<file path="config.mk">
export PLATFORM = asap7
export DESIGN_NAME = elevator_interface
export DESIGN_NICKNAME = d
export VERILOG_FILES = /design/src/rtl/elevator_interface_pkg.sv /design/src/rtl/seg7_floor.sv /design/src/rtl/elevator_interface.sv
export SDC_FILE = /design/constraint.sdc
export NUM_CORES = 1
export LEC_CHECK = 0
export BUFFER_PORTS_ARGS = -buffer_cell BUFx2_ASAP7_75t_R
export CAP_MARGIN = 20
export CORE_MARGIN = 1.2
export CORE_UTILIZATION = 50
export CORNER = BC
export CTS_BUF_LIST = BUFx4_ASAP7_75t_R BUFx8_ASAP7_75t_R
export DETAILED_ROUTE_END_ITERATION = 8
export PLACE_DENSITY = 0.71
export SYNTH_ARGS = -nofsm -noshare
export SYNTH_HDL_FRONTEND = slang
export SYNTH_HIERARCHICAL = 1
export SYNTH_MINIMUM_KEEP_SIZE = 0
export SYNTH_SLANG_ARGS = --single-unit
</file>
<file path="constraint.sdc">
# times in ps, capacitances in fF
create_clock -name clk -period 230 [get_ports clk]
set_clock_uncertainty 5 [all_clocks]
set_input_delay 0 -clock clk [delete_from_list [all_inputs] [get_ports clk]]
set_output_delay 0 -clock clk [all_outputs]
set_load 5 [all_outputs]
</file>
<file path="src/rtl/elevator_interface_pkg.sv">
// Shared encodings for the four-floor elevator demo: FSM states, floor limits and
// seven-segment digit patterns (active-low {dp,g,f,e,d,c,b,a}).
package elevator_interface_pkg;

  typedef enum logic [1:0] {
    StIdle = 2'd0,
    StUp   = 2'd1,
    StDown = 2'd2,
    StDoor = 2'd3
  } state_e;

  localparam logic [1:0] MIN_FLOOR = 2'd0;
  localparam logic [1:0] MAX_FLOOR = 2'd3;

  localparam logic [7:0] SEG_DIGIT_1 = 8'hF9;
  localparam logic [7:0] SEG_DIGIT_2 = 8'hA4;
  localparam logic [7:0] SEG_DIGIT_3 = 8'hB0;
  localparam logic [7:0] SEG_DIGIT_4 = 8'h99;

  function automatic logic [3:0] sat_nibble(input logic [15:0] v);
    return (v > 16'd15) ? 4'hF : v[3:0];
  endfunction

endpackage

</file>
<file path="src/rtl/seg7_floor.sv">
// Floor number (Level+1) to active-low seven-segment pattern; decimal point lit while moving.
module seg7_floor
  import elevator_interface_pkg::*;
(
  input  logic [1:0] level,
  input  logic       moving,
  output logic [7:0] seg
);

  always_comb begin
    seg = SEG_DIGIT_1;
    unique case (level)
      2'd0: seg = SEG_DIGIT_1;
      2'd1: seg = SEG_DIGIT_2;
      2'd2: seg = SEG_DIGIT_3;
      2'd3: seg = SEG_DIGIT_4;
    endcase
    if (moving) seg[7] = 1'b0;
  end

endmodule

</file>
<file path="src/rtl/elevator_interface.sv">
// Four-floor elevator controller: request capture, one-floor-at-a-time travel FSM with
// door timer, emergency hold, and registered display/debug outputs.
module elevator_interface
  import elevator_interface_pkg::*;
#(
  parameter int unsigned FLOOR_TICKS = 16,
  parameter int unsigned DOOR_TICKS  = 8
) (
  input  logic       clk,
  input  logic       reset,
  input  logic       enable,
  input  logic       switch1,
  input  logic       switch2,
  input  logic       switch3,
  input  logic       Button1,
  input  logic       Button2,
  input  logic       Button3,
  input  logic       Button4,
  input  logic       Button5,
  input  logic       Button6,
  input  logic       Button7,
  output logic       exit,
  output logic [1:0] Level,
  output logic [7:0] sevenseg,
  output logic [1:0] test_out,
  output logic [3:0] reloj
);

  localparam logic [15:0] FloorLoad = 16'(FLOOR_TICKS - 1);
  localparam logic [15:0] DoorLoad  = 16'(DOOR_TICKS - 1);

  state_e      state_q, state_d;
  logic [15:0] timer_q, timer_d;
  logic [1:0]  level_q, level_d;
  logic [1:0]  target_q, target_d;
  logic        pending_q, pending_d;
  logic        b1_q, b1_qq, b4_q, b4_qq, b5_q, b5_qq, b6_q, hold_q;

  logic        rise1, rise4, rise5;
  logic        req_sw, req_up, req_dn, req_any, door_req, accept, moving;
  logic [1:0]  req_floor, step, next_up, next_dn;
  logic [2:0]  code;
  logic [7:0]  seg_next;
  logic        unused_buttons;

  assign unused_buttons = Button2 ^ Button3;

  always_ff @(posedge clk) begin
    if (reset) begin
      {b1_q, b1_qq, b4_q, b4_qq, b5_q, b5_qq, b6_q, hold_q} <= '0;
    end else begin
      b1_q   <= Button1;
      b1_qq  <= b1_q;
      b4_q   <= Button4;
      b4_qq  <= b4_q;
      b5_q   <= Button5;
      b5_qq  <= b5_q;
      b6_q   <= Button6;
      hold_q <= Button7;
    end
  end

  assign rise1    = b1_q & ~b1_qq;
  assign rise4    = b4_q & ~b4_qq;
  assign rise5    = b5_q & ~b5_qq;
  assign code     = {switch3, switch2, switch1};
  assign req_sw   = ~enable & rise5;
  assign req_up   = enable & b6_q & rise4;
  assign req_dn   = enable & b6_q & rise1;
  // Submit takes precedence over the door-open key when both arrive together.
  assign door_req = ~enable & rise4 & ~rise5;
  assign req_any  = (req_sw | req_up | req_dn) && (state_q != StDoor);
  assign next_up  = (level_q == MAX_FLOOR) ? MAX_FLOOR : level_q + 2'd1;
  assign next_dn  = (level_q == MIN_FLOOR) ? MIN_FLOOR : level_q - 2'd1;
  assign step     = (state_q == StUp) ? next_up : next_dn;
  assign moving   = (state_q == StUp) || (state_q == StDown);

  always_comb begin
    req_floor = level_q;
    if (req_sw)      req_floor = (code > 3'd3) ? MAX_FLOOR : code[1:0];
    else if (req_up) req_floor = next_up;
    else if (req_dn) req_floor = next_dn;
  end

  always_comb begin
    state_d = state_q;
    timer_d = timer_q;
    level_d = level_q;
    accept  = 1'b0;
    if (!hold_q) begin
      case (state_q)
        StIdle: begin
          if (pending_q) begin
            accept = 1'b1;
            if (target_q > level_q) begin
              state_d = StUp;
              timer_d = FloorLoad;
            end else if (target_q < level_q) begin
              state_d = StDown;
              timer_d = FloorLoad;
            end else begin
              state_d = StDoor;
              timer_d = DoorLoad;
            end
          end else if (door_req) begin
            state_d = StDoor;
            timer_d = DoorLoad;
          end
        end
        StUp, StDown: begin
          if (timer_q == '0) begin
            level_d = step;
            // Keep going only if the (possibly updated) target lies further ahead.
            if ((state_q == StUp && target_q > step) || (state_q == StDown && target_q < step)) begin
              timer_d = FloorLoad;
            end else begin
              state_d = StDoor;
              timer_d = DoorLoad;
            end
          end else begin
            timer_d = timer_q - 16'd1;
          end
        end
        StDoor: begin
          if (timer_q == '0) begin
            state_d = StIdle;
          end else begin
            timer_d = timer_q - 16'd1;
          end
        end
        default: state_d = StIdle;
      endcase
    end
  end

  always_comb begin
    pending_d = pending_q;
    target_d  = target_q;
    if (req_any) begin
      pending_d = 1'b1;
      target_d  = req_floor;
    end else if (accept) begin
      pending_d = 1'b0;
    end
  end

  seg7_floor u_seg7_floor (
    .level  (level_q),
    .moving (moving),
    .seg    (seg_next)
  );

  always_ff @(posedge clk) begin
    if (reset) begin
      state_q   <= StIdle;
      timer_q   <= '0;
      level_q   <= MIN_FLOOR;
      target_q  <= MIN_FLOOR;
      pending_q <= 1'b0;
      exit      <= 1'b0;
      Level     <= MIN_FLOOR;
      sevenseg  <= SEG_DIGIT_1;
      test_out  <= 2'd0;
      reloj     <= 4'd0;
    end else begin
      state_q   <= state_d;
      timer_q   <= timer_d;
      level_q   <= level_d;
      target_q  <= target_d;
      pending_q <= pending_d;
      exit      <= (state_q == StDoor);
      Level     <= level_q;
      sevenseg  <= seg_next;
      test_out  <= state_q;
      reloj     <= sat_nibble(timer_q);
    end
  end

endmodule

</file>
<file path="asap7_excerpts/config.mk">
# From asap7/config.mk (excerpt)
# The design's config.mk overrides what is set with ?=.
export DONT_USE_CELLS          = *x1p*_ASAP7* *xp*_ASAP7*
export DONT_USE_CELLS          += SDF* ICG*
export PLACE_DENSITY ?= 0.60
export MIN_ROUTING_LAYER       ?= M2
export MIN_CLK_ROUTING_LAYER   ?= M4
export MAX_ROUTING_LAYER       ?= M7
</file>
<file path="asap7_excerpts/tech.lef">
# From asap7/lef/asap7_tech_1x_201209.lef (excerpt)
LAYER M2
  TYPE ROUTING ;
  DIRECTION HORIZONTAL ;
  WIDTH 0.018 ;
  PITCH 0.045 0.036 ;
END M2
LAYER M3
  TYPE ROUTING ;
  DIRECTION VERTICAL ;
  PITCH 0.036 ;
  WIDTH 0.018 ;
END M3
LAYER M4
  TYPE ROUTING ;
  DIRECTION HORIZONTAL ;
  PITCH 0.048 ;
  WIDTH 0.024 ;
END M4
LAYER M5
  TYPE ROUTING ;
  DIRECTION VERTICAL ;
  PITCH 0.048 ;
  WIDTH 0.024 ;
END M5
LAYER M6
  TYPE ROUTING ;
  DIRECTION HORIZONTAL ;
  PITCH 0.064 ;
  WIDTH 0.032 ;
END M6
LAYER M7
  TYPE ROUTING ;
  DIRECTION VERTICAL ;
  PITCH 0.064 ;
  WIDTH 0.032 ;
  TYPE ROUTING ;
  DIRECTION VERTICAL ;
END M7
# From asap7/lef/asap7sc7p5t_28_R_1x_220121a.lef (excerpt)
SITE asap7sc7p5t
  CLASS CORE ;
  SIZE 0.054 BY 0.270 ;
END asap7sc7p5t
</file>
<file path="asap7_excerpts/setRC.tcl">
# From asap7/setRC.tcl (excerpt)
# Resistance in kohm and capacitance in fF, per um of wire. Final timing uses extracted values instead.
set_layer_rc -layer M2 -resistance 4.62311E-02 -capacitance 1.84542E-01
set_layer_rc -layer M3 -resistance 3.63251E-02 -capacitance 1.53955E-01
set_layer_rc -layer M4 -resistance 2.03083E-02 -capacitance 1.89434E-01
set_layer_rc -layer M5 -resistance 1.93005E-02 -capacitance 1.71593E-01
set_layer_rc -layer M6 -resistance 1.18619E-02 -capacitance 1.76146E-01
set_layer_rc -layer M7 -resistance 1.25311E-02 -capacitance 1.47030E-01
set_wire_rc -signal -resistance 3.23151E-02 -capacitance 1.73323E-01
set_wire_rc -clock -resistance 5.13971E-02 -capacitance 1.44549E-01
</file>
<file path="asap7_excerpts/cells.lib">
/* Excerpt of the cell library that the flow read, with its values unchanged. Cells: for some kinds
   of gate, the type with the most instances after synthesis (run 1). It also covers part of the
   worst setup path after layout (run 1). Delay tables are given for some arcs of that path. Where
   several tables fit an arc's edges, the slowest sets its delay; tables that set no delay on this
   path are left out. All files have the units and conditions of the first. Other cells, attributes
   and tables are omitted. */
/* asap7/lib/NLDM/asap7sc7p5t_AO_RVT_FF_nldm_211120.lib.gz */
library (asap7sc7p5t_AO_RVT_FF_nldm_211120) {
  delay_model : table_lookup;
  capacitive_load_unit (1,ff);
  leakage_power_unit : "1pW";
  time_unit : "1ps";
  voltage_unit : "1V";
  nom_temperature : 0;
  nom_voltage : 0.77;
  operating_conditions (PVT_0P77V_0C) {
    process : 1;
    temperature : 0;
    voltage : 0.77;
  }
  lu_table_template (delay_template_7x7_x1) {
    variable_1 : input_net_transition;
    variable_2 : total_output_net_capacitance;
  }
  cell (AOI211x1_ASAP7_75t_R) {
    area : 0.17496;
    pin (Y) {
      direction : output;
      function : "(!A1 * !B * !C) + (!A2 * !B * !C)";
      timing () {
        related_pin : "B";
        timing_sense : negative_unate;
        timing_type : combinational;
        when : "(!A1 * A2 * !C)";
        cell_rise (delay_template_7x7_x1) {
          index_1 ("5, 10, 20, 40, 80, 160, 320");
          index_2 ("0.72, 1.44, 2.88, 5.76, 11.52, 23.04, 46.08");
          values ( \
            "9.34377, 12.1395, 17.6404, 28.5354, 50.2681, 93.6737, 180.503", \
            "10.4852, 13.2972, 18.8207, 29.7336, 51.4898, 94.9293, 181.749", \
            "12.3582, 15.5187, 21.1629, 32.1186, 53.8118, 97.3441, 184.162", \
            "15.0348, 18.7888, 25.3818, 36.9332, 58.7543, 102.183, 188.991", \
            "18.7279, 23.4425, 31.3286, 45.1184, 68.4211, 111.756, 198.486", \
            "24.017, 29.9978, 40.1711, 57.068, 84.7081, 131.072, 218.229", \
            "31.5209, 39.2544, 52.1239, 73.6015, 108.132, 162.845, 256.548" \
          );
        }
      }
    }
    pin (A1) {
      direction : input;
      capacitance : 0.91577;
      rise_capacitance : 0.9071;
      fall_capacitance : 0.91577;
    }
    pin (A2) {
      direction : input;
      capacitance : 0.997;
      rise_capacitance : 0.981187;
      fall_capacitance : 0.997;
    }
    pin (B) {
      direction : input;
      capacitance : 0.975073;
      rise_capacitance : 0.958762;
      fall_capacitance : 0.975073;
    }
    pin (C) {
      direction : input;
      capacitance : 1.05968;
      rise_capacitance : 1.05968;
      fall_capacitance : 1.05803;
    }
  }
  cell (AOI21x1_ASAP7_75t_R) {
    area : 0.11664;
    leakage_power () {
      value : 80.7926;
    }
    pin (Y) {
      direction : output;
      function : "(!A1 * !B) + (!A2 * !B)";
    }
    pin (A1) {
      direction : input;
      capacitance : 1.23979;
      rise_capacitance : 1.22328;
      fall_capacitance : 1.23979;
    }
    pin (A2) {
      direction : input;
      capacitance : 1.08977;
      rise_capacitance : 1.08884;
      fall_capacitance : 1.08977;
    }
    pin (B) {
      direction : input;
      capacitance : 1.24162;
      rise_capacitance : 1.24162;
      fall_capacitance : 1.23913;
    }
  }
}
/* asap7/lib/NLDM/asap7sc7p5t_INVBUF_RVT_FF_nldm_220122.lib.gz */
library (asap7sc7p5t_INVBUF_RVT_FF_nldm_211120) {
  cell (INVx1_ASAP7_75t_R) {
    area : 0.04374;
    leakage_power () {
      value : 32.6162;
    }
    pin (Y) {
      direction : output;
      function : "!A";
    }
    pin (A) {
      direction : input;
      capacitance : 0.683716;
      rise_capacitance : 0.683678;
      fall_capacitance : 0.683716;
    }
  }
}
/* asap7/lib/NLDM/asap7sc7p5t_SIMPLE_RVT_FF_nldm_211120.lib.gz */
library (asap7sc7p5t_SIMPLE_RVT_FF_nldm_250407) {
  lu_table_template (delay_template_7x7) {
    variable_1 : input_net_transition;
    variable_2 : total_output_net_capacitance;
  }
  cell (AND2x2_ASAP7_75t_R) {
    area : 0.08748;
    cell_leakage_power : 91.3895;
    leakage_power () {
      value : 91.3895;
    }
    pin (Y) {
      direction : output;
      function : "(A * B)";
    }
    pin (A) {
      direction : input;
      capacitance : 0.565527;
      rise_capacitance : 0.565527;
      fall_capacitance : 0.554236;
    }
    pin (B) {
      direction : input;
      capacitance : 0.577011;
      rise_capacitance : 0.576139;
      fall_capacitance : 0.577011;
    }
  }
  cell (AND4x2_ASAP7_75t_R) {
    area : 0.11664;
    pin (Y) {
      direction : output;
      function : "(A * B * C * D)";
      timing () {
        related_pin : "D";
        timing_sense : positive_unate;
        timing_type : combinational;
        cell_fall (delay_template_7x7) {
          index_1 ("5, 10, 20, 40, 80, 160, 320");
          index_2 ("1.44, 2.88, 5.76, 11.52, 23.04, 46.08, 92.16");
          values ( \
            "13.6586, 15.8453, 19.6057, 26.5215, 39.9932, 66.7769, 120.274", \
            "15.3829, 17.5674, 21.327, 28.245, 41.7262, 68.5178, 122.013", \
            "18.686, 20.855, 24.6232, 31.5415, 45.0178, 71.8124, 125.301", \
            "23.6864, 25.9493, 29.763, 36.7369, 50.2279, 77.0313, 130.512", \
            "30.5036, 32.9473, 36.9124, 43.9313, 57.4025, 84.2004, 137.692", \
            "39.7307, 42.4443, 46.7117, 53.9071, 67.4114, 94.1942, 147.677", \
            "52.4911, 55.6415, 60.3941, 67.948, 81.5518, 108.269, 161.803" \
          );
        }
      }
    }
    pin (A) {
      direction : input;
      capacitance : 0.656848;
      rise_capacitance : 0.655768;
      fall_capacitance : 0.656848;
    }
    pin (B) {
      direction : input;
      capacitance : 0.613642;
      rise_capacitance : 0.613642;
      fall_capacitance : 0.602716;
    }
    pin (C) {
      direction : input;
      capacitance : 0.611367;
      rise_capacitance : 0.611367;
      fall_capacitance : 0.600087;
    }
    pin (D) {
      direction : input;
      capacitance : 0.629098;
      rise_capacitance : 0.629098;
      fall_capacitance : 0.616871;
    }
  }
  cell (NAND2x1_ASAP7_75t_R) {
    area : 0.08748;
    cell_leakage_power : 73.0228;
    leakage_power () {
      value : 73.0228;
    }
    pin (Y) {
      direction : output;
      function : "(!A) + (!B)";
    }
    pin (A) {
      direction : input;
      capacitance : 1.07898;
      rise_capacitance : 1.07898;
      fall_capacitance : 1.04531;
    }
    pin (B) {
      direction : input;
      capacitance : 1.08055;
      rise_capacitance : 1.07894;
      fall_capacitance : 1.08055;
    }
  }
}
/* asap7/lib/NLDM/asap7sc7p5t_SEQ_RVT_FF_nldm_220123.lib */
library (asap7sc7p5t_SEQ_RVT_FF_nldm_220123) {
  cell (DFFHQNx1_ASAP7_75t_R) {
    area : 0.2916;
    leakage_power () {
      value : 150.698;
    }
    pin (QN) {
      direction : output;
      function : "IQN";
    }
    pin (CLK) {
      direction : input;
      capacitance : 0.52201;
      rise_capacitance : 0.517449;
      fall_capacitance : 0.52201;
    }
    pin (D) {
      direction : input;
      capacitance : 0.62135;
      rise_capacitance : 0.62135;
      fall_capacitance : 0.619256;
    }
    ff (IQN,IQNN) {
      clocked_on : "CLK";
      next_state : "!D";
    }
  }
}
</file>
# Word level (Yosys, flattened, before mapping)
# Index checks and enable logic that the tools add are counted.
# totals
register_bits,48
input_bits,13
output_inout_bits,17
elab_cells,100
# classes
n_addsub,3
n_lt_le_gt_ge,6
n_eq_ne,12
mux,31
n_bitwise,17
reduce_logical,13
# op_table
cell,n
16-bit 2-to-1 mux,4
16-bit one-hot mux with 3 select lines,1
8-bit one-hot mux with 4 select lines,1
2-bit 2-to-1 mux,13
"16-bit by 4-bit > comparator with 1-bit output, second input constant",1
16-bit zero test,1
4-bit 2-to-1 mux,4
"16-bit by 1-bit subtractor with 16-bit output, second input constant",1
"2-bit != test, second input constant",5
1-bit AND,9
"2-bit == test, second input constant",4
1-bit 2-to-1 mux,7
1-bit NOT,6
2-bit one-hot mux with 3 select lines,1
3-bit AND reduction,2
5-bit AND reduction,1
"2-bit by 1-bit == test with 1-bit output, second input constant",2
2-bit > comparator,2
2-bit zero test,2
2-bit < comparator,2
"3-bit by 2-bit > comparator with 1-bit output, second input constant",1
1-bit logical AND,3
"3-bit != test, second input constant",1
"2-bit by 1-bit adder with 2-bit output, second input constant",1
5 further kinds,7

# Depth between registers and ports, before layout
# Gate-level depths: netlist (run 1).
# depth
ltp_word,9
ltp_mapped,8
depth_no_buf,6

# By module
# The synthesis (run 1) kept the hierarchy.
# by_module_without_submodules
module,instances,cells_per_inst,area_per_inst_um2,seq_area_each_um2
elevator_interface,1,250,33.272,13.997
seg7_floor,1,10,0.889,0.000

# Worst setup path before layout (run 1)
# No wires, ideal clock.
# synth_timing
path_type,register to register
from,register timer_q[0]
to,register timer_q[13]
setup_ps,15.0
t_arrival_ps,194.8
t_required_ps,210.0
path_slack_ps,15.3
stages_incl_launch_ff,8
path_buffers,1
period_less_slack_ps,214.7
path_cell_list,DFFHQNx1 BUFx6f AND4x2 AND3x4 AND4x1 AND4x2 XNOR2x1 AND2x4
# synth_between
elab_chain_cells,3
elab_cells_between_ends,7
classes_between,1 x add/sub; 1 x eq/ne; 3 x mux; 2 x reduce/logical
# synth_lines
item,line_no,text
"start, declared",elevator_interface.sv:33,"logic [15:0] timer_q, timer_d;"
"start signal, assigned",elevator_interface.sv:167,timer_q <= timer_d;
16-bit by 1-bit subtractor with 16-bit output / 16-bit zero test (equally long branches),-,
16-bit 2-to-1 mux (tied with other cells),elevator_interface.sv:125,if (timer_q == '0) begin
16-bit one-hot mux with 3 select lines / 3-bit AND reduction (equally long branches),-,
# Several ways; a longest one is shown, not always the timed one. The select of a mux whose other input is x is not followed.
# A chain may end at the register's enable or synchronous reset.

# Final worst setup path (run 1)
# layout_timing
from,register b5_q
to,register timer_q[1]
# layout_between
elab_chain_cells,5
# layout_lines
item,line_no,text
"start, declared",elevator_interface.sv:37,"logic b1_q, b1_qq, b4_q, b4_qq, b5_q, b5_qq, b6_q, hold_q;"
"start signal, assigned",elevator_interface.sv:56,b5_q <= Button5;
1-bit AND,elevator_interface.sv:65,assign rise5 = b5_q & ~b5_qq;
1-bit NOT,elevator_interface.sv:71,assign door_req = ~enable & rise4 & ~rise5;
1-bit AND,elevator_interface.sv:71,
3-bit != test (no source line),-,
3-bit AND reduction (no source line),-,
# Every way passes these cells.

# The excerpt's cells in the synthesized netlist (run 1)
# synth_cell_usage
cell_type,n,total_area_um2
DFFHQNx1,48,13.997
INVx1,35,1.531
AND2x2,23,2.012
AOI21x1,13,1.516
NAND2x1,12,1.050
AND4x2,6,0.700
AOI211x1,2,0.350
other types (31),121,13.005
all cells,260,34.161

# Worst setup path after layout (run 1), arc by arc
# Extracted parasitics: loads include the wires, and delays are computed at the effective capacitance, not at the whole load.
# layout_launch
path_type,register to register
launch_clk_at_ps,44.0
# layout_path_arcs
cell_type,pins,edge_in_out,input_wire_delay_ps,in_slew_ps,output_load_fF,cell_delay_ps,out_arrival_ps
DFFHQNx1,CLK to QN,rise to fall,0.0,22.3,2.44,44.4,88.5
OA211x2,A2 to Y,fall to fall,0.1,22.9,0.56,25.7,114.3
AO32x1,A3 to Y,fall to fall,0.0,8.9,8.01,41.1,155.5
BUFx3,A to Y,fall to fall,1.2,46.2,6.35,27.3,184.0
AND2x4,A to Y,fall to fall,0.4,15.5,8.82,21.7,206.2
AND4x2,D to Y,fall to fall,0.2,15.4,1.13,16.7,223.0
AOI211x1,B to Y,fall to rise,0.1,6.9,0.67,9.6,232.7
# layout_path_end
t_arrival_ps,232.7
t_required_ps,255.9
path_slack_ps,23.2

==> impl_metrics.csv, run 1 <==
group,metric,value,unit
grt,grt_pass1_wl,907,um
worst_setup_path,crit_cells,6,
routing,routed_wl,532,um
timing,finalSetupViolCount,0,
routing,drt_first_pass_iters,3,
worst_setup_path,endpoint_kind,"register",
clock_network,cts_htree_levels,2,
synth,synthesis.area,34.2,um^2
placed_design,dp.cells,350,
worst_setup_path,critPathLaunchType,"register",
final_layout,final_common_cell,"BUFx2",
worst_setup_path,slowest_stage,"DFFHQNx1",
die,dieArea,114,um^2
worst_setup_path,worstPathBufferInverterCount,1,
synth,ys_seq_elements,48,
worst_setup_path,critPathLaunch,"b5_q$_SDFF_PP0_",
timing,fin_ws,23.2,ps
synth,synthSimpleGateAreaFrac,27.6,%
power,p_sw,657,uW
worst_setup_path,crit_fanout,10,
final_layout,final_cells,385,
clock_network,clock_path_buffers,2,
placed_design,numPortBuffers,27,
synth,synth_comb_area_leader,"simple AND/OR/NAND/NOR gates",
final_layout,nNetsFinal,337,
grt,grt_max_degree,23,
worst_setup_path,crit_chain,"OA211x2 -> AO32x1 -> BUFx3 -> AND2x4 -> AND4x2 -> AOI211x1",
timing,rsz0062_at_grt,"no",
synth,synthArstFlopShare,0,%
synth,synthCells,260,
worst_setup_path,rr_worst_depth,6,
clock_network,cts_setup_buffers,0,
power,peakVddDrop,11.5,mV
final_layout,most-common-layout-cells,"BUFx2 (54), DFFHQNx1 (48), INVx1 (35)",
status,outcome,"finished clean",
die,start_util,51.4,%
final_layout,fin_area,40.9,um^2
synth,avgSynthCellArea,0.131,um^2
job,maxCapViolations,0,
final_layout,drive_above_1_share,44.6,%
synth,yosys_most_used_dff,"DFFHQNx1",
final_layout,antenna_cells,0,
hold_path,hold_class,"in2reg",
worst_setup_path,endpoint,"timer_q[1]$_SDFFE_PP0P_",
clock_network,clk_pin_slew_worst_paths,22,ps
worst_setup_path,crit_type,"reg2reg",
routing,drc_errors,0,
routing,vias,2317,
timing,setup_tns,0,ps
power,power.internal,1020,uW
routing,via_per_inst,6.02,
synth,synth.distinct_cells,38,
worst_setup_path,regToRegSetupSlack,23,ps
clock_network,cts-resized-gates,0,
timing,worst_pin_slew,91.9,ps
timing,whs,5.14,ps
placed_design,dp_hpwl,378,um
placed_design,dp_slack,22.8,ps
routing,post_drt_wl_per_cell,1.38,um
timing,fmax,4840,MHz
routing,ant_nets,0,
timing,drv_slew,0,
clock_network,clkSinkCount,48,
worst_setup_path,rr_startpoint,"b5_q$_SDFF_PP0_",
clock_network,cts_buffers,5,
worst_setup_path,r2r-end,"timer_q[1]$_SDFFE_PP0P_",
placed_design,placed_cell_area,38.1,um^2
power,leakagePower,0.0273,uW
grt,grt_use_total,6.03,%
clock_network,clk_latency,44,ps
timing,fin_crit,207,ps
routing,drt-initial-drc-count,45,
synth,yosys_warnings,33,
synth,syn_nets,273,
power,seqPwrFrac,31.0,%
worst_setup_path,cp.arrival,233,ps
final_layout,area_growth,19.7,%
die,core-area,66.5,um^2
worst_setup_path,cpPeakStageDelay,44,ps
die,die_w,10.7,um
die,rows,30,
power,p_per_area,41000,nW/um^2
synth,synth_seq_area_share,41.0,%
synth,synthAdderAreaFrac,1.15,%
power,switching_share,39.1,%
grt,grt_overflow,0,
placed_design,gp_congestion,0.507,
worst_setup_path,crit_family,"compound AO/OA/AOI/OAI gates",
timing,slew_headroom,71.3,%
clock_network,cts_tree,"done",
timing,timing_hold_violations_final,0,
synth,synth_xor_area_share,5.25,%
worst_setup_path,cp.required,256,ps
die,fp.dieH,10.7,um
grt,grt_pass1_vias,2184,
synth,synth_compound_area_share,16.8,%
timing,post-route-period-util,89.9,%
clock_network,cts_root_buf,"BUFx4",
power,pwr-share-clk,11.0,%
power,p_comb_share,58.0,%
die,ios,30,
synth_stat cells, types with 3 or more instances:
| cell type | n | area [um^2] |
|---|---|---|
| DFFHQNx1 | 48 | 14.0 |
| INVx1 | 35 | 1.53 |
| AND2x2 | 23 | 2.01 |
| AOI21x1 | 13 | 1.52 |
| NAND2x1 | 12 | 1.05 |
| AND3x1 | 11 | 0.962 |
| NOR2x1 | 11 | 0.962 |
| AND4x1 | 10 | 1.02 |
| OA21x2 | 9 | 0.919 |
| OR3x1 | 9 | 0.787 |
| XNOR2x2 | 8 | 1.28 |
| BUFx2 | 7 | 0.510 |
| AND4x2 | 6 | 0.700 |
| AO21x1 | 6 | 0.525 |
| OR2x2 | 6 | 0.525 |
| AO32x1 | 5 | 0.583 |
| AND2x4 | 3 | 0.437 |
| BUFx6f | 3 | 0.437 |
| MAJx2 | 3 | 0.394 |
| OA211x2 | 3 | 0.350 |
| OAI21x1 | 3 | 0.350 |
| OR4x1 | 3 | 0.306 |
tightest hold or removal path, stage by stage:
cell and delay, ps:
BUFx2 10, BUFx2 12, OR3x1 18, AND3x1 12, OA21x2 15
power groups by stage:
| stage | Combinational, uW | Clock (uW) | Sequential (uW) |
|---|---|---|---|
| 2_1_floorplan | 850 | 0 | 540 |
| 3_3_place_gp | 957 | 0 | 534 |
| 3_5_place_dp | 963 | 0 | 534 |
| 4_1_cts | 975 | 187 | 520 |
| 5_1_grt | 1020 | 197 | 525 |
| 6_report | 973 | 185 | 520 |
metal layers:
layer  global-route usage [%]  up-vias  wire length (um)
M1                          -      999                 -
M2                       13.1     1216               210
M3                       12.1       89               259
M4                       2.40       13                49
M5                       1.67        0                13
M6                          0        0                 0
M7                          0        -                 0
worst min-delay path by stage:
stage | start | to | depth (start not counted)
floorplan | reset | test_out[0]$_SDFF_PP0_ | 1
global placement | Button4 | b4_q$_SDFF_PP0_ | 2
detailed placement | Button4 | b4_q$_SDFF_PP0_ | 2
CTS | enable | target_q[1]$_SDFFE_PP0P_ | 6
global route | switch1 | target_q[0]$_SDFFE_PP0P_ | 5
finish | switch1 | target_q[0]$_SDFFE_PP0P_ | 5
sequential cells by signal, indices dropped and copies added (netlist names):
register / flops
b5_qq: 1
b5_q: 1
hold_q: 1
b1_q: 1
timer_q: 16
level_q: 2
b4_q: 1
b4_qq: 1
state_q: 2
target_q: 2
b1_qq: 1
b6_q: 1
reloj: 4
pending_q: 1
test_out: 2
exit: 1
sevenseg: 8
Level: 2
layout make-up:
| cell class | count | area (um^2) |
|---|---|---|
| Clock buffer | 6 | 0.685 |
| Clock inverter | 2 | 0.175 |
| Fill cell | 341 | 25.6 |
| Inverter | 37 | 1.66 |
| Multi-Input combinational cell | 162 | 17.3 |
| Sequential cell | 48 | 14.0 |
| Tap cell | 60 | 1.75 |
| Tie cell | 1 | 0.0437 |
| Timing Repair Buffer | 69 | 5.25 |
kinds of logic (layout without fill, tap and decap cells):
family,count (synthesis),in the layout
AND/OR/NAND/NOR,99,99
AO/OA/AOI/OAI,49,49
XOR/XNOR,11,11
flip-flops,48,48
adder cells (fa/ha/maj),3,3
buffers and inverters,49,114
other,1,1
metrics by stage:
| stage | util, % | total power [uW] |
|---|---|---|
| global route | 61.5 | 1740 |
| floorplan | - | 1390 |
| finish | 61.5 | 1680 |
| detailed placement | 57.3 | 1500 |
| CTS | 61.5 | 1680 |
| global placement | 57.3 | 1490 |
repair_timing:
| action | CTS | global route |
|---|---|---|
| endpoints found under the hold margin | 28 | 0 |
| endpoints found under the setup margin | 0 | 0 |
| hold buffers | 27 | 0 |
Note: power is estimated with default switching activity, not from simulation.
==> inputs of run 2 (changes only) <==
--- a/config.mk
+++ b/config.mk
@@ -10,7 +10,6 @@
 export CORE_MARGIN = 1.2
 export CORE_UTILIZATION = 50
 export CORNER = BC
-export CTS_BUF_LIST = BUFx4_ASAP7_75t_R BUFx8_ASAP7_75t_R
 export DETAILED_ROUTE_END_ITERATION = 8
 export PLACE_DENSITY = 0.71
 export SYNTH_ARGS = -nofsm -noshare
==> impl_metrics.csv, run 2 (synthesis results as in run 1) <==
group,metric,value,unit
power,p_per_area,40600,nW/um^2
power,seqPwrFrac,31.6,%
job,maxCapViolations,0,
worst_setup_path,endpoint_kind,"register",
power,power.total,1650,uW
die,rows,30,
grt,grt_overflow,0,
die,fp.dieH,10.7,um
clock_network,cts_setup_buffers,0,
clock_network,clkSinkCount,48,
grt,grt_pass1_wl,910,um
clock_network,clk_latency,43,ps
final_layout,area_growth,18.9,%
routing,post_drt_wl_per_cell,1.39,um
routing,drc_errors,0,
die,start_util,51.4,%
final_layout,reg.largest.list,"timer_q x16, sevenseg x8, reloj x4",
worst_setup_path,cp.required,255,ps
timing,finalSetupViolCount,0,
final_layout,final_common_cell,"BUFx2",
die,ios,30,
final_layout,fillCellCount,345,
final_layout,antenna_cells,0,
hold_path,hold_class,"in2reg",
worst_setup_path,crit_type,"reg2reg",
die,dieArea,114,um^2
placed_design,gp_congestion,0.507,
final_layout,final_cells,384,
grt,grt_use_total,6.05,%
worst_setup_path,crit_fanout,10,
timing,post-route-period-util,91.4,%
die,core-area,66.5,um^2
die,die_w,10.7,um
clock_network,cts_buffers,5,
routing,ant_nets,0,
status,outcome,"finished clean",
placed_design,dp_slack,22.8,ps
clock_network,clk_pin_slew_worst_paths,34,ps
placed_design,dp_hpwl,378,um
clock_network,cts_root_buf,"BUFx2",
clock_network,clock_path_buffers,2,
power,pwr-share-clk,9.3,%
placed_design,numPortBuffers,27,
clock_network,cts_htree_levels,2,
grt,grt_max_degree,23,
routing,drt_first_pass_iters,2,
final_layout,most-common-layout-cells,"BUFx2 (58), DFFHQNx1 (48), INVx1 (35)",
power,peakVddDrop,13.7,mV
power,power.internal,990,uW
clock_network,cts_tree,"done",
timing,fmax,4760,MHz
grt,grt_pass1_vias,2188,
power,switching_share,39.9,%
timing,whs,1.51,ps
timing,timing_hold_violations_final,0,
timing,setup_tns,0,ps
timing,worst_pin_slew,93.1,ps
worst_setup_path,cp.arrival,235,ps
timing,fin_crit,210,ps
timing,slew_headroom,70.9,%
timing,rsz0062_at_grt,"no",
placed_design,dp.cells,350,
power,p_sw,657,uW
routing,routed_wl,533,um
routing,drt-initial-drc-count,42,
routing,vias,2312,
power,p_comb_share,59.1,%
routing,via_per_inst,6.02,
timing,fin_ws,19.9,ps
worst_setup_path,critPathLaunchType,"register",
final_layout,largest_reg_flops,16,
power,leakagePower,0.0270,uW
timing,drv_slew,0,
final_layout,top_register,"timer_q",
final_layout,nNetsFinal,336,
final_layout,drive_above_1_share,44.4,%
## run 2: worst paths after layout
| kind | startpoint | to | slack, ps | depth (start not counted) |
|---|---|---|---|---|
| setup / recovery | b5_q$_SDFF_PP0_ | timer_q[2]$_SDFFE_PP0P_ | 20 | 6 |
| hold / removal | enable | pending_q$_SDFFE_PP0P_ | 2 | 4 |
| setup reg to reg | b5_q$_SDFF_PP0_ | timer_q[2]$_SDFFE_PP0P_ | 20 | 6 |
| hold reg to reg | b4_q$_SDFF_PP0_ | b4_qq$_SDFF_PP0_ | 33 | 1 |
## run 2: cell type report
type	count	area (um^2)	share of cell area [%]
Multi-Input combinational cell	162	17.3	42.7
Inverter	37	1.66	4.09
Clock inverter	2	0.175	0.431
Tap cell	60	1.75	4.31
Clock buffer	6	0.481	1.18
Sequential cell	48	14.0	34.5
Tie cell	1	0.0437	0.108
Timing Repair Buffer	68	5.18	12.7
## run 2: per-layer routing
layer / GRT usage [%] / vias up / routed length [um]
M3: 12.3 / 90 / 258
M5: 1.56 / 0 / 13
M4: 2.40 / 14 / 51
M6: 0 / 0 / 0
M2: 13.1 / 1211 / 210
M1: - / 997 / -
M7: 0 / - / 0
## run 2: critical path, stage by stage, from the launching register on
cell and delay (ps):
DFFHQNx1 47, OA211x2 26, AO32x1 41, BUFx3 28, AND2x4 22, AND4x1 17
AOI211x1 10
## run 2: power by group through the flow
stage | combinational (uW) | sequential, uW | clock (uW)
2_1_floorplan | 850 | 540 | 0
3_3_place_gp | 957 | 534 | 0
5_1_grt | 1020 | 526 | 166
4_1_cts | 975 | 521 | 156
6_report | 974 | 520 | 154
3_5_place_dp | 963 | 534 | 0
## run 2: metrics by stage
step / cell area, um^2 / util (%)
CTS: 40.6 / 61.1
global route: 40.6 / 61.1
global placement: 38.1 / 57.3
detailed placement: 38.1 / 57.3
floorplan: 34.2 / -
finish: 40.6 / 61.1
## run 2: repair_timing
item	4_1_cts	5_1_grt
resized for setup	0	0
endpoints found under the hold margin	28	0
hold buffers	26	0
setup endpoints to repair	0	0
==> inputs of run 3 (changes only) <==
--- a/config.mk
+++ b/config.mk
@@ -7,11 +7,13 @@
 export LEC_CHECK = 0
 export BUFFER_PORTS_ARGS = -buffer_cell BUFx2_ASAP7_75t_R
 export CAP_MARGIN = 20
+export CELL_PAD_IN_SITES_DETAIL_PLACEMENT = 1
+export CELL_PAD_IN_SITES_GLOBAL_PLACEMENT = 1
 export CORE_MARGIN = 1.2
 export CORE_UTILIZATION = 50
 export CORNER = BC
 export DETAILED_ROUTE_END_ITERATION = 8
-export PLACE_DENSITY = 0.71
+export PLACE_DENSITY_LB_ADDON = 0.1
 export SYNTH_ARGS = -nofsm -noshare
 export SYNTH_HDL_FRONTEND = slang
 export SYNTH_HIERARCHICAL = 1
==> constraint.sdc (replaced) <==
# times in ps, capacitances in fF
create_clock -name clk -period 246 [get_ports clk]
set_clock_uncertainty 5 [all_clocks]
set_input_delay 0 -clock clk [delete_from_list [all_inputs] [get_ports clk]]
set_output_delay 0 -clock clk [all_outputs]
set_load 5 [all_outputs]
==> impl_metrics.csv, run 3 (synthesis results as in run 1) <==
group,metric,value,unit
status,outcome,"finished clean",
timing,rsz0062_at_grt,"no",
routing,drt-initial-drc-count,43,
routing,wl_m4,48,um
timing,drv_slew,0,
power,p_comb_share,57.9,%
timing,fmax,4570,MHz
die,fp.dieH,10.7,um
die,rows,30,
routing,drt_first_pass_iters,3,
power,seqPwrFrac,31.8,%
final_layout,final_common_cell,"BUFx2",
hold_path,worstHoldPathCells,5,
clock_network,cts_htree_levels,2,
final_layout,nNetsFinal,331,
timing,finalSetupViolCount,0,
grt,grt_use_total,7.18,%
routing,routed_wl,631,um
final_layout,area_growth,17.9,%
worst_setup_path,r2r-end,"timer_q[11]$_SDFFE_PP0P_",
die,start_util,51.4,%
power,switching_share,39.7,%
final_layout,top_register,"timer_q",
timing,timing_hold_violations_final,0,
worst_setup_path,crit_fanout,13,
final_layout,largest_reg_flops,16,
clock_network,clock_path_buffers,2,
clock_network,cts_buffers,5,
final_layout,most-common-layout-cells,"BUFx2 (59), DFFHQNx1 (48), INVx1 (35)",
grt,grt_pass1_wl,1040,um
worst_setup_path,critPathLaunchType,"register",
die,dieArea,114,um^2
clock_network,cts_tree,"done",
placed_design,numPortBuffers,27,
timing,post-route-period-util,89.0,%
clock_network,clk_pin_slew_worst_paths,32,ps
timing,whs,6.28,ps
hold_path,hold_start,"switch2",
die,ios,30,
grt,grt_overflow,0,
hold_path,hold_class,"in2reg",
routing,vias,2338,
worst_setup_path,endpoint_kind,"register",
worst_setup_path,cp.required,275,ps
power,p_sw,614,uW
worst_setup_path,rr_worst_depth,6,
timing,worst_pin_slew,92.2,ps
placed_design,gp_congestion,0.517,
power,pwr-share-clk,10.2,%
timing,slew_headroom,71.2,%
hold_path,whs_endpoint,"target_q[1]$_SDFFE_PP0P_",
worst_setup_path,crit_type,"reg2reg",
final_layout,antenna_cells,0,
die,core-area,66.5,um^2
worst_setup_path,cp.arrival,248,ps
grt,grt_pass1_vias,2304,
clock_network,clk_latency,42,ps
routing,ant_nets,0,
worst_setup_path,regToRegSetupSlack,27,ps
power,peakVddDrop,9.97,mV
routing,via_per_inst,6.17,
timing,fin_crit,219,ps
power,power.internal,932,uW
placed_design,dp_hpwl,434,um
routing,post_drt_wl_per_cell,1.66,um
clock_network,clkSinkCount,48,
routing,wirelength_m2,241,um
final_layout,reg.largest.list,"timer_q x16, sevenseg x8, reloj x4",
job,maxCapViolations,0,
routing,wl_m3,322,um
power,p_per_area,38400,nW/um^2
timing,setup_tns,0,ps
grt,grt_max_degree,23,
die,die_w,10.7,um
final_layout,drive_above_1_share,43.6,%
worst_setup_path,rr_startpoint,"state_q[1]$_SDFFE_PP0P_",
power,leakagePower,0.0264,uW
clock_network,cts_root_buf,"BUFx2",
routing,drc_errors,0,
==> run 3: cell count changes in the layout (fill, tap and decap cells not counted), sizes merged <==
cell,change
BUF,-4
INV,-1
==> run 3: how the worst max path moves through the flow <==
stage / start / end
after global routing: state_q[1]$_SDFFE_PP0P_ / timer_q[11]$_SDFFE_PP0P_
after floorplan: timer_q[0]$_SDFFE_PP0P_ / timer_q[13]$_SDFFE_PP0P_
final: state_q[1]$_SDFFE_PP0P_ / timer_q[11]$_SDFFE_PP0P_
after detailed placement: state_q[0]$_SDFFE_PP0P_ / timer_q[11]$_SDFFE_PP0P_
after global placement: state_q[0]$_SDFFE_PP0P_ / timer_q[11]$_SDFFE_PP0P_
after CTS: state_q[1]$_SDFFE_PP0P_ / timer_q[11]$_SDFFE_PP0P_
==> run 3: final cells by class <==
class	instances	area [um^2]
multi-input cells	162	17.3
clock inverters	1	0.0729
tie cells	1	0.0437
flip-flops and latches	48	14.0
well taps	60	1.75
clock buffers	7	0.671
repair buffers	63	4.74
fillers	536	26.2
inverters	37	1.66
==> run 3: routing by layer <==
metal  vias up  GRT usage [%]  share of wire [%]
M1         986              -                  -
M6           0              0                  0
M5           0           2.12                2.9
M7           -              0                  0
M2        1263           14.2                 38
M4          12           2.55                7.6
M3          77           15.8                 51
==> run 3: timing repair <==
action                                  4_1_cts  5_1_grt
endpoints found under the hold margin        27        0
setup buffers                                 0        0
gates resized for setup                       0        0
endpoints found under the setup margin        0        0
hold buffers                                 26        0
==> run 3: through the flow <==
step | cells | worst slack, ps | power (uW) | util, % | cell area, um^2
2_1_floorplan | 260 | 31.3 | 1300 | - | 34.2
3_3_place_gp | 345 | 29.5 | 1380 | 56.6 | 37.6
3_5_place_dp | 345 | 27.6 | 1390 | 56.6 | 37.6
4_1_cts | 379 | 26.2 | 1550 | 60.6 | 40.3
5_1_grt | 379 | 18.5 | 1610 | 60.6 | 40.3
6_report | 379 | 26.9 | 1550 | 60.6 | 40.3
==> run 3: critical path, cell delays in order, from the launching register on <==
cell and delay, ps:
DFFHQNx1 42, AND2x2 25, NAND2x1 10, AO32x1 48
AND5x1 41, XNOR2x2 24, AND2x2 14
==> run 3: power by group through the flow <==
| stage | registers (uW) | clock network (uW) | logic (uW) |
|---|---|---|---|
| final | 492 | 158 | 896 |
| after global routing | 499 | 169 | 938 |
| after CTS | 493 | 161 | 900 |
| after detailed placement | 506 | 0 | 888 |
| after global placement | 504 | 0 | 875 |
| after floorplan | 505 | 0 | 795 |
